`config.mk`:
```
export PLATFORM = ihp-sg13g2
export DESIGN_NAME = fetch_sequencer
export DESIGN_NICKNAME = d
export VERILOG_FILES = /design/src/rtl/fetch_sequencer.sv
export SDC_FILE = /design/constraint.sdc
export NUM_CORES = 1
export LEC_CHECK = 0
export BUFFER_PORTS_ARGS = -buffer_cell sg13g2_buf_2
export CAP_MARGIN = 20
export CORE_MARGIN = 20
export CORE_UTILIZATION = 40
export CTS_CLUSTER_DIAMETER = 150
export DETAILED_ROUTE_END_ITERATION = 8
export GPL_ROUTABILITY_DRIVEN = 0
export PLACE_DENSITY_LB_ADDON = 0.05
export SETUP_SLACK_MARGIN = 0.02
export SLEW_MARGIN = 20
export SYNTH_ARGS = -nofsm -noshare
export SYNTH_HDL_FRONTEND = slang
export SYNTH_SLANG_ARGS = --single-unit
```
`constraint.sdc`:
```
create_clock -name clk -period 2.23 [get_ports clk]
set_clock_uncertainty 0.2 [all_clocks]
set_input_delay 0.446 -clock clk [delete_from_list [all_inputs] [get_ports clk]]
set_output_delay 0.446 -clock clk [all_outputs]
set_load 0.02 [all_outputs]
```
`src/rtl/fetch_sequencer.sv`:
```
// Instruction-fetch controller: owns the PC, reads program memory and
// issues latched instruction words to decode over a valid/ready handshake.
//
// Ports:
//   clk, reset           rising-edge clock, asynchronous active-high reset
//   start, start_addr    begin fetching at start_addr (only from IDLE/HALT)
//   step_mode, step      pause after each accepted instruction / release one
//   mem_addr, mem_data   combinational program-memory read port (mem_addr = pc)
//   instr, instr_pc      latched instruction word and its fetch address
//   instr_valid          instr/instr_pc valid for decode
//   instr_ready          decode accepts instr this cycle
//   jump_en, jump_addr   on acceptance, redirect the next fetch to jump_addr
//   busy, halted         status: FETCH/ISSUE/STEP_WAIT, and HALT
module fetch_sequencer #(
    parameter int             AB      = 11,
    parameter int             DB      = 16,
    parameter int             OPW     = 5,
    parameter logic [OPW-1:0] HLT_OPC = '0
) (
    input  logic          clk,
    input  logic          reset,
    input  logic          start,
    input  logic [AB-1:0] start_addr,
    input  logic          step_mode,
    input  logic          step,
    output logic [AB-1:0] mem_addr,
    input  logic [DB-1:0] mem_data,
    output logic [DB-1:0] instr,
    output logic [AB-1:0] instr_pc,
    output logic          instr_valid,
    input  logic          instr_ready,
    input  logic          jump_en,
    input  logic [AB-1:0] jump_addr,
    output logic          busy,
    output logic          halted
);

    typedef enum logic [2:0] {
        S_IDLE,
        S_FETCH,
        S_ISSUE,
        S_STEP_WAIT,
        S_HALT
    } state_t;

    state_t        state_q, state_d;
    logic [AB-1:0] pc_q, pc_d;
    logic [DB-1:0] instr_q, instr_d;
    logic [AB-1:0] instr_pc_q, instr_pc_d;

    logic           accept;
    logic           is_hlt;
    logic [OPW-1:0] opcode;

    assign opcode = instr_q[DB-1 -: OPW];
    assign is_hlt = (opcode == HLT_OPC);
    assign accept = (state_q == S_ISSUE) && instr_ready;

    always_ff @(posedge clk or posedge reset) begin
        if (reset) begin
            state_q    <= S_IDLE;
            pc_q       <= '0;
            instr_q    <= '0;
            instr_pc_q <= '0;
        end else begin
            state_q    <= state_d;
            pc_q       <= pc_d;
            instr_q    <= instr_d;
            instr_pc_q <= instr_pc_d;
        end
    end

    always_comb begin
        state_d    = state_q;
        pc_d       = pc_q;
        instr_d    = instr_q;
        instr_pc_d = instr_pc_q;

        unique case (state_q)
            S_IDLE: begin
                if (start) begin
                    pc_d    = start_addr;
                    state_d = S_FETCH;
                end
            end
            S_FETCH: begin
                // memory is combinational: mem_data already reflects pc_q
                instr_d    = mem_data;
                instr_pc_d = pc_q;
                pc_d       = pc_q + AB'(1);
                state_d    = S_ISSUE;
            end
            S_ISSUE: begin
                if (accept) begin
                    // a halt word wins over any jump offered with it
                    if (is_hlt) begin
                        state_d = S_HALT;
                    end else begin
                        if (jump_en) begin
                            pc_d = jump_addr;
                        end
                        state_d = step_mode ? S_STEP_WAIT : S_FETCH;
                    end
                end
            end
            S_STEP_WAIT: begin
                if (step || !step_mode) begin
                    state_d = S_FETCH;
                end
            end
            S_HALT: begin
                if (start) begin
                    pc_d    = start_addr;
                    state_d = S_FETCH;
                end
            end
            default: begin
                state_d = S_IDLE;
            end
        endcase
    end

    assign mem_addr    = pc_q;
    assign instr       = instr_q;
    assign instr_pc    = instr_pc_q;
    assign instr_valid = (state_q == S_ISSUE);
    assign busy        = (state_q == S_FETCH) ||
                         (state_q == S_ISSUE) ||
                         (state_q == S_STEP_WAIT);
    assign halted      = (state_q == S_HALT);

endmodule
```
==> results of run 1 <==
==> registers in the layout, summed over array words and instances (netlist names) <==
| register | flops |
|---|---|
| instr | 16 |
| instr_pc | 11 |
| mem_addr | 11 |
| state_q | 3 |
==> Yosys cell counts <==
master	count
dfrbpq_1	41
o21ai_1	31
mux2_1	25
inv_1	10
a221oi_1	9
nor2_1	8
and2_1	7
nand2_1	7
buf_4	6
a21oi_1	5
a22oi_1	5
nor2b_1	5
nand4_1	4
nor3_1	4
and3_1	3
buf_2	3
nand3_1	3
nand3b_1	3
nor2_2	3
nor3_2	3
or2_1	3
a21o_1	1
and4_1	1
buf_1	1
buf_8	1
nand2b_1	1
nand2b_2	1
nor4_1	1
==> power by group through the flow <==
stage / Sequential (uW) / Combinational, uW / Clock [uW]
after global routing: 1710 / 1530 / 363
after global placement: 1690 / 1400 / 0
after floorplan: 1830 / 811 / 0
final: 1680 / 1390 / 327
after CTS: 1680 / 1410 / 338
after detailed placement: 1690 / 1410 / 0
==> worst paths after layout <==
| path | end | slack (ns) | cells after the start |
|---|---|---|---|
| max | busy | 0.49 | 5 |
| min | instr_pc[9]$_DFFE_PP0P_ | 0.09 | 2 |
| max reg2reg | mem_addr[1]$_DFFE_PP0P_ | 0.61 | 8 |
| min reg2reg | instr_pc[9]$_DFFE_PP0P_ | 0.09 | 2 |
| max in group asynchronous | instr[15]$_DFFE_PP0P_ | 1.03 | 4 |
| min in group asynchronous | instr[5]$_DFFE_PP0P_ | 0.32 | 2 |
==> layout make-up <==
class	instances	share of cell area
clock inverters	7	0.00810
repair buffers	107	0.199
inverters	10	0.0116
flip-flops and latches	41	0.427
multi-input cells	133	0.327
clock buffers	9	0.0278
==> logic make-up after synthesis <==
kind of cell / synth area share
mux: 0.121
buf+inv: 0.0533
compound gates: 0.140
flops: 0.536
simple gates: 0.149
==> tightest hold or removal path, cell delays in order, from the launching register on <==
cell      delay [ns]
dfrbpq_1        0.18
nand2_1         0.04
o21ai_1         0.04
==> metal layers <==
metal | part of all wire | track usage | routed length, um | up-vias
Metal2 | 0.55 | 0.166 | 4710 | 817
Metal5 | 0 | 0 | 0 | -
Metal3 | 0.44 | 0.0975 | 3800 | 10
Metal1 | - | - | - | 959
Metal4 | 0.0047 | 0 | 40 | 0
==> metrics by stage <==
stage | total power, uW | hold slack [ns] | std cells | area, um2
after floorplan | 2640 | 0.123 | 195 | 3740
after global placement | 3090 | 0.0719 | 291 | 4540
after detailed placement | 3100 | 0.0801 | 291 | 4540
after CTS | 3430 | 0.0933 | 307 | 4700
after global routing | 3610 | 0.116 | 307 | 4700
final | 3400 | 0.0886 | 307 | 4700
==> results.toml, run 1 <==
[floorplanning]
core-area_um2 = 8750
die_h_um = 137
io_pins = 86
rows = 24
taps = 0
die_w_um = 137
start_util = 0.428
dieArea_um2 = 18700

[routing]
drc = 0
vias = 1786
first_iter_violations = 62
wl_per_cell_um = 27.8
routed_wl_um = 8550
routed_via_density = 5.82
antenna_left = 0
drtPass1Iterations = 4

[global_routing]
grt_pass1_vias = 1889
grt_max_degree = 9
grt_usage = 0.0638
gr-total-overflow = 0
antenna_found_initial = 0
grt_pass1_wl_um = 12800

[pwr]
p_switching_uw = 1120
switching_share = 0.329
peakVddDrop_mv = 3.40
p_int_uw = 2280
powerDensity_nw_per_um2 = 722
pwr-share-seq = 0.494
power_frac_clock = 0.096
p_leak_uw = 0.277
combPwrFrac = 0.409

[timing]
setup_slack_ns = 0.488
drv_slew = 0
fin_crit_sh = 0.781
fin_crit_ns = 1.74
fmax_mhz = 574
fin_setup_tns_ns = 0
drv_fanout = 0
rsz0062_at_grt = "no"
finalSetupViolCount = 0
worst_pin_slew_ns = 0.240
relSlewSlack = 0.904
finalHoldViolCount = 0

[place]
portBuffers = 85
preCtsSetupSlack_ns = 0.556
hpwlAfterDp_um = 6790

[critical_path]
crit_type = "register to output pin"
critPathLaunchType = "register"
critPathLaunch = "state_q[1]$_DFFE_PP0P_"
cp_max_fo = 8
cpPeakStageDelay_ns = 0.26
crit_arrival_ns = 1.10
cp_slowest_cell = "dfrbpq_1"
crit_chain = "buf_1 -> nor2_1 -> or2_1 -> inv_1 -> buf_2"
crit_buf_inv = 3
crit_path_end_kind = "output pin"
timing.rr.start = "state_q[1]$_DFFE_PP0P_"
cp_top_family = "buffers and inverters"
cp.required_ns = 1.58

[clock_tree]
cts_tree = "done"
cts_buffers = 9
cts_resized = 0
cts_sinks = 41
cts_hold_buf = 0
cts.clk_slew.worst_paths_ns = 0.04
cts_setup_buffers = 0
ctsHtreeMaxLevel = 3
clk_latency_ns = 0.23
clk_path_buf_depth = 2
cts_root_buf = "buf_4"

[synthesis]
yosysSeqAreaShare = 0.536
synth.avg_cell_area_um2 = 19.2
yosysWarnings = 1
synth_top_area_cell = "dfrbpq_1"
synth_area_um2 = 3740
synth_cell_types = 28
synthCells = 195
yosys.area.top_type_share = 0.536
synth-seq-cells = 41
ys_top_cells_by_area = "dfrbpq_1, mux2_1, o21ai_1"
synthesis.nets = 240

[final_layout]
diodes = 0
syn_to_final_growth_pct = 25.6
nFillCells = 508
final_common_cell = "buf_2"
utilization = 0.538
mostFrequentLayoutCells = "buf_2, dfrbpq_1, o21ai_1"
multi_input_area_um2 = 1540
layout-drive-gt1-share = 0.339
nets = 347
seq_area_um2 = 2010

[hold_path]
hp-start = "instr_pc[9]$_DFFE_PP0P_"
hold_path_class = "register to register"

[run]
drv_cap = 0

[status]
status = "finished, final reports clean"
Note: power is estimated with default switching activity, not from simulation.
==> run 2, diff against run 1 <==
Settings changed: ABC_AREA set to 1.
Clock period 2.23 ns to 1.6 ns, I/O delays scaled along.
==> run 2 against run 1 <==
Net effect: largest cell class unchanged; routed wire length decreased by 6.6%; cell area is 1.1% lower; global-route usage is 0.15 points lower; non-clock buffer count up 3; critical endpoint is now instr_valid; sequential share of layout area is 0.56 points higher; synthesized area shrank 4.4%; worst hold slack got worse by 0.0083 ns; final cell count rose by 5.2%.
==> results.toml, run 2 <==
[critical_path]
timing.rr.start = "mem_addr[1]$_DFFE_PP0P_"
cp_max_fo = 6
critPathLaunch = "state_q[1]$_DFFE_PP0P_"
critPathLaunchType = "register"
crit_path_end_kind = "output pin"
reg2regPathDepth = 9
ff2ff_setup_slack_ns = 0.14
crit_type = "register to output pin"
crit_arrival_ns = 0.94
cp.required_ns = 1.08
r2r_end = "mem_addr[10]$_DFFE_PP0P_"

[timing]
relSlewSlack = 0.909
finalHoldViolCount = 0
fmax_mhz = 684
fin_setup_tns_ns = 0
finalSetupViolCount = 0
rsz0062_at_grt = "no"
fin_crit_ns = 1.46
fin_crit_sh = 0.914
drv_fanout = 0
worst_pin_slew_ns = 0.227
drv_slew = 0

[hold_path]
hold_path_class = "input pin to register"
min_to = "instr[0]$_DFFE_PP0P_"
hp-start = "mem_data[0]"
hold_depth = 2

[synthesis]
synth_compound_area_frac = 0.124
ys_top_cells_by_area = "dfrbpq_1, mux2_1, a22oi_1"
synth-main-ff-cell = "dfrbpq_1"
synth-simple-area-share = 0.168
yosys.area.top_type_share = 0.561
synth_xor_area_frac = 0
synth_top_area_cell = "dfrbpq_1"
yosysSeqAreaShare = 0.561
synthesis.nets = 249
synth_comb_area_leader = "simple AND/OR/NAND/NOR gates"
synth.avg_cell_area_um2 = 17.5
synth_cell_types = 25
synthMuxAreaShare = 0.0862
synth.top_cells.by_count = "dfrbpq_1, inv_1, nand2_1"
synth-seq-cells = 41
synth_area_um2 = 3580
yosysWarnings = 1
post-synth-top-count-cell = "dfrbpq_1"
synthCells = 204

[pwr]
p_leak_uw = 0.266
peakVddDrop_mv = 6.48
p_int_uw = 3230
pwr-share-seq = 0.484
powerDensity_nw_per_um2 = 1030
switching_share = 0.327
power_frac_clock = 0.094
combPwrFrac = 0.422
p_switching_uw = 1570

[clock_tree]
ctsHtreeMaxLevel = 3
clk_path_buf_depth = 2
cts_buffers = 9
cts_tree = "done"
cts_sinks = 41
cts_root_buf = "buf_4"
cts.clk_slew.worst_paths_ns = 0.04
cts_hold_buf = 0
clk_latency_ns = 0.23

[routing]
wl_per_cell_um = 24.7
drtPass1Iterations = 6
routed_wl_um = 7980
antenna_left = 0
first_iter_violations = 43
vias = 1720
routed_via_density = 5.33
drc = 0

[final_layout]
finalNonFillerCells = 323
largest_reg_flops = 16
diodes = 0
layout-drive-gt1-share = 0.350
syn_to_final_growth_pct = 30.0
nets = 363
final_common_cell = "buf_2"
mostFrequentLayoutCells = "buf_2, dfrbpq_1, inv_1"
nFillCells = 505
fin_area_um2 = 4650

[floorplanning]
die_h_um = 135
rows = 24
die_w_um = 135
dieArea_um2 = 18100
taps = 0
start_util = 0.419
io_pins = 86
core-area_um2 = 8530

[global_routing]
antenna_found_initial = 0
grt_pass1_wl_um = 12000
grt_max_degree = 9
grt_usage = 0.0623
grt_pass1_vias = 1847
gr-total-overflow = 0

[place]
placed_area_um2 = 4440
hpwlAfterDp_um = 6490
placed_cells = 302
portBuffers = 85

[status]
status = "finished, final reports clean"

[run]
drv_cap = 0
## run 2: cell types whose count changed after synthesis, moves of 6 or more
cell | before | now
nor2_1 | 8 | 14
a21oi_1 | 5 | 12
nand2_1 | 7 | 21
mux2_1 | 25 | 17
inv_1 | 10 | 23
and2_1 | 7 | 0
a22oi_1 | 5 | 16
o21ai_1 | 31 | 12
a221oi_1 | 9 | 1
nand3_1 | 3 | 9
## run 2: worst max path at each step
stage | slack, ns | end | cells after the start
3_3_place_gp | 0.14 | mem_addr[10]$_DFFE_PP0P_ | 9
4_1_cts | 0.04 | instr_valid | 5
3_5_place_dp | 0.12 | mem_addr[10]$_DFFE_PP0P_ | 9
2_1_floorplan | 0.16 | instr[0]$_DFFE_PP0P_ | 1
5_1_grt | 0.006 | mem_addr[10]$_DFFE_PP0P_ | 9
6_report | 0.14 | instr_valid | 5
## run 2: power groups by stage
stage          clock, uW  sequential (uW)  combinational, uW
6_report             451             2320               2030
5_1_grt              503             2370               2260
4_1_cts              466             2340               2050
3_5_place_dp           0             2350               2020
3_3_place_gp           0             2340               2030
2_1_floorplan          0             2570               1080
## run 2: kinds of logic (layout without fill, tap and decap cells)
logic type,Yosys count,in the layout
compound gates,44,44
buf+inv,34,153
flops,41,41
mux,17,17
simple gates,68,68
## run 2: per-layer routing
metal   part of all wire  routed length (um)  GRT usage
Metal5                 0                   0          0
Metal3              0.47                3730      0.107
Metal2              0.53                4190      0.148
Metal4            0.0078                  62          0
## run 2: final cells by class
cell class	count	area (um2)	area share
repair buffers	110	960	0.206
flip-flops and latches	41	2010	0.433
inverters	27	158	0.0339
multi-input cells	129	1350	0.291
clock inverters	7	38.1	0.00819
clock buffers	9	131	0.0281
## run 2: metrics by stage
step | util | setup slack [ns] | total power [uW] | hold WS (ns)
CTS | 0.541 | 0.0406 | 4850 | 0.0688
global route | 0.545 | 0.00610 | 5130 | 0.0521
detailed placement | 0.520 | 0.123 | 4380 | 0.0807
floorplan | - | 0.158 | 3660 | 0.120
finish | 0.545 | 0.138 | 4800 | 0.0802
global placement | 0.520 | 0.141 | 4360 | 0.0784
## run 2: what timing repair did
| item | 4_1_cts | 5_1_grt |
|---|---|---|
| pin swaps | 1 | 4 |
| endpoints found under the setup margin | 1 | 7 |
| cloned | 0 | 0 |
| endpoints found under the hold margin | 0 | 0 |
| setup buffers | 1 | 4 |
| gates resized for setup | 0 | 5 |
## run 2: critical path, cell delays in order, from the launching register on
cell and delay [ns]:
dfrbpq_1 0.20, inv_2 0.05, nor3_2 0.11, buf_2 0.13
buf_2 0.11, buf_2 0.11
==> run 3, diff against run 2 <==
Settings changed: PLACE_DENSITY set to 0.81, PLACE_DENSITY_LB_ADDON 0.05 to not set.
==> run 3 against run 2 <==
Net effect: fmax shrank 2.0%; die area unchanged; non-clock buffer count shrank 1; sequential power about the same; register-to-register slack barely moved; critical path type unchanged; critical endpoint unchanged; largest cell class unchanged; highest routed layer unchanged.
==> results.toml, run 3 (synthesized netlist as in run 2, its figures left out) <==
[status]
status = "finished, final reports clean"

[global_routing]
grt_max_degree = 9
gr-total-overflow = 0
antenna_found_initial = 0
grt_pass1_vias = 1854
grt_pass1_wl_um = 12300
grt_usage = 0.0636

[final_layout]
final_common_cell = "buf_2"
largest_reg_flops = 16
layout-drive-gt1-share = 0.357
nets = 362
multi_input_area_um2 = 1350
syn_to_final_growth_pct = 31.1
finalNonFillerCells = 322
mostFrequentLayoutCells = "buf_2, dfrbpq_1, inv_1"
utilization = 0.550
diodes = 0
nFillCells = 481
seq_area_um2 = 2010

[floorplanning]
io_pins = 86
start_util = 0.419
die_w_um = 135
dieArea_um2 = 18100
core-area_um2 = 8530
rows = 24
die_h_um = 135
taps = 0

[timing]
setup_slack_ns = 0.108
finalHoldViolCount = 0
drv_fanout = 0
fin_crit_sh = 0.932
worst_pin_slew_ns = 0.218
fin_setup_tns_ns = 0
fin_crit_ns = 1.49
drv_slew = 0
rsz0062_at_grt = "no"
fmax_mhz = 670
relSlewSlack = 0.913
finalSetupViolCount = 0

[critical_path]
cp_max_fo = 5
cp_top_family = "buffers and inverters"
crit_type = "register to output pin"
cp.required_ns = 1.08
crit_chain = "inv_2 -> nor3_2 -> buf_8 -> buf_2 -> buf_8"
cpPeakStageDelay_ns = 0.21
ff2ff_setup_slack_ns = 0.13
crit_arrival_ns = 0.97
crit_path_end_kind = "output pin"
crit_buf_inv = 4
cp_slowest_cell = "dfrbpq_1"
critPathLaunchType = "register"
cpMostUsedCell = "buf_8"

[hold_path]
hold_path_class = "input pin to register"

[clock_tree]
clk_latency_ns = 0.23
ctsHtreeMaxLevel = 3
cts_tree = "done"
cts.clk_slew.worst_paths_ns = 0.05
clk_path_buf_depth = 2
cts_root_buf = "buf_4"
cts_sinks = 41
cts_hold_buf = 0
cts_buffers = 9

[pwr]
power_frac_clock = 0.094
pwr-share-seq = 0.473
finalPower_uw = 4930
powerDensity_nw_per_um2 = 1050
p_int_uw = 3290
peakVddDrop_mv = 6.22
p_switching_uw = 1640
switching_share = 0.333
p_leak_uw = 0.267
combPwrFrac = 0.433

[routing]
routed_wl_um = 8220
drc = 0
first_iter_violations = 85
wl_per_cell_um = 25.5
drtPass1Iterations = 4
vias = 1763
antenna_left = 0
metal3_length_um = 3830
routed_via_density = 5.48
routedLengthmetal2_um = 4290
route.metal4.wl_um = 100

[place]
portBuffers = 85
placed_cells = 300
preCtsSetupSlack_ns = 0.0858
hpwlAfterDp_um = 6710

[run]
drv_cap = 0
[run 3: per-layer routing]
metal / vias up / share of wire / global-route usage
Metal5: - / 0 / 0
Metal4: 0 / 0.012 / 0
Metal3: 26 / 0.47 / 0.104
Metal2: 781 / 0.52 / 0.156
Metal1: 956 / - / -
[run 3: power by group through the flow]
stage | sequential, uW | clock (uW) | combinational, uW
after floorplan | 2570 | 0 | 1080
after global placement | 2330 | 0 | 2000
after detailed placement | 2350 | 0 | 2040
after CTS | 2340 | 470 | 2060
after global routing | 2370 | 508 | 2340
final | 2330 | 464 | 2130
[run 3: layout make-up]
class | instances | area share
inverter | 27 | 0.0336
clock inverter | 7 | 0.00812
timing repair buffer | 109 | 0.214
clock buffer | 9 | 0.0278
sequential | 41 | 0.428
multi-input combinational | 129 | 0.288
[run 3: path summary, 6_finish.rpt]
| kind | endpoint | cells past startpoint | startpoint |
|---|---|---|---|
| hold reg to reg | instr_pc[0]$_DFFE_PP0P_ | 2 | instr_pc[0]$_DFFE_PP0P_ |
| setup / recovery | instr_valid | 5 | state_q[1]$_DFFE_PP0P_ |
| min in group asynchronous | instr[2]$_DFFE_PP0P_ | 2 | reset |
| hold / removal | instr[14]$_DFFE_PP0P_ | 2 | mem_data[14] |
| max in group asynchronous | instr_pc[7]$_DFFE_PP0P_ | 4 | reset |
| setup reg to reg | mem_addr[9]$_DFFE_PP0P_ | 11 | state_q[1]$_DFFE_PP0P_ |
[run 3: metrics by stage]
stage | area (um2) | hold slack [ns]
finish | 4690 | 0.0809
global route | 4690 | 0.0583
CTS | 4600 | 0.0676
detailed placement | 4430 | 0.0835
global placement | 4430 | 0.0770
floorplan | 3580 | 0.120
[run 3: timing repair]
item,in CTS,in global routing
endpoints found under the hold margin,0,0
setup endpoints to repair,1,7
pin swaps,1,3
resized for setup,0,8
setup buffers,1,5
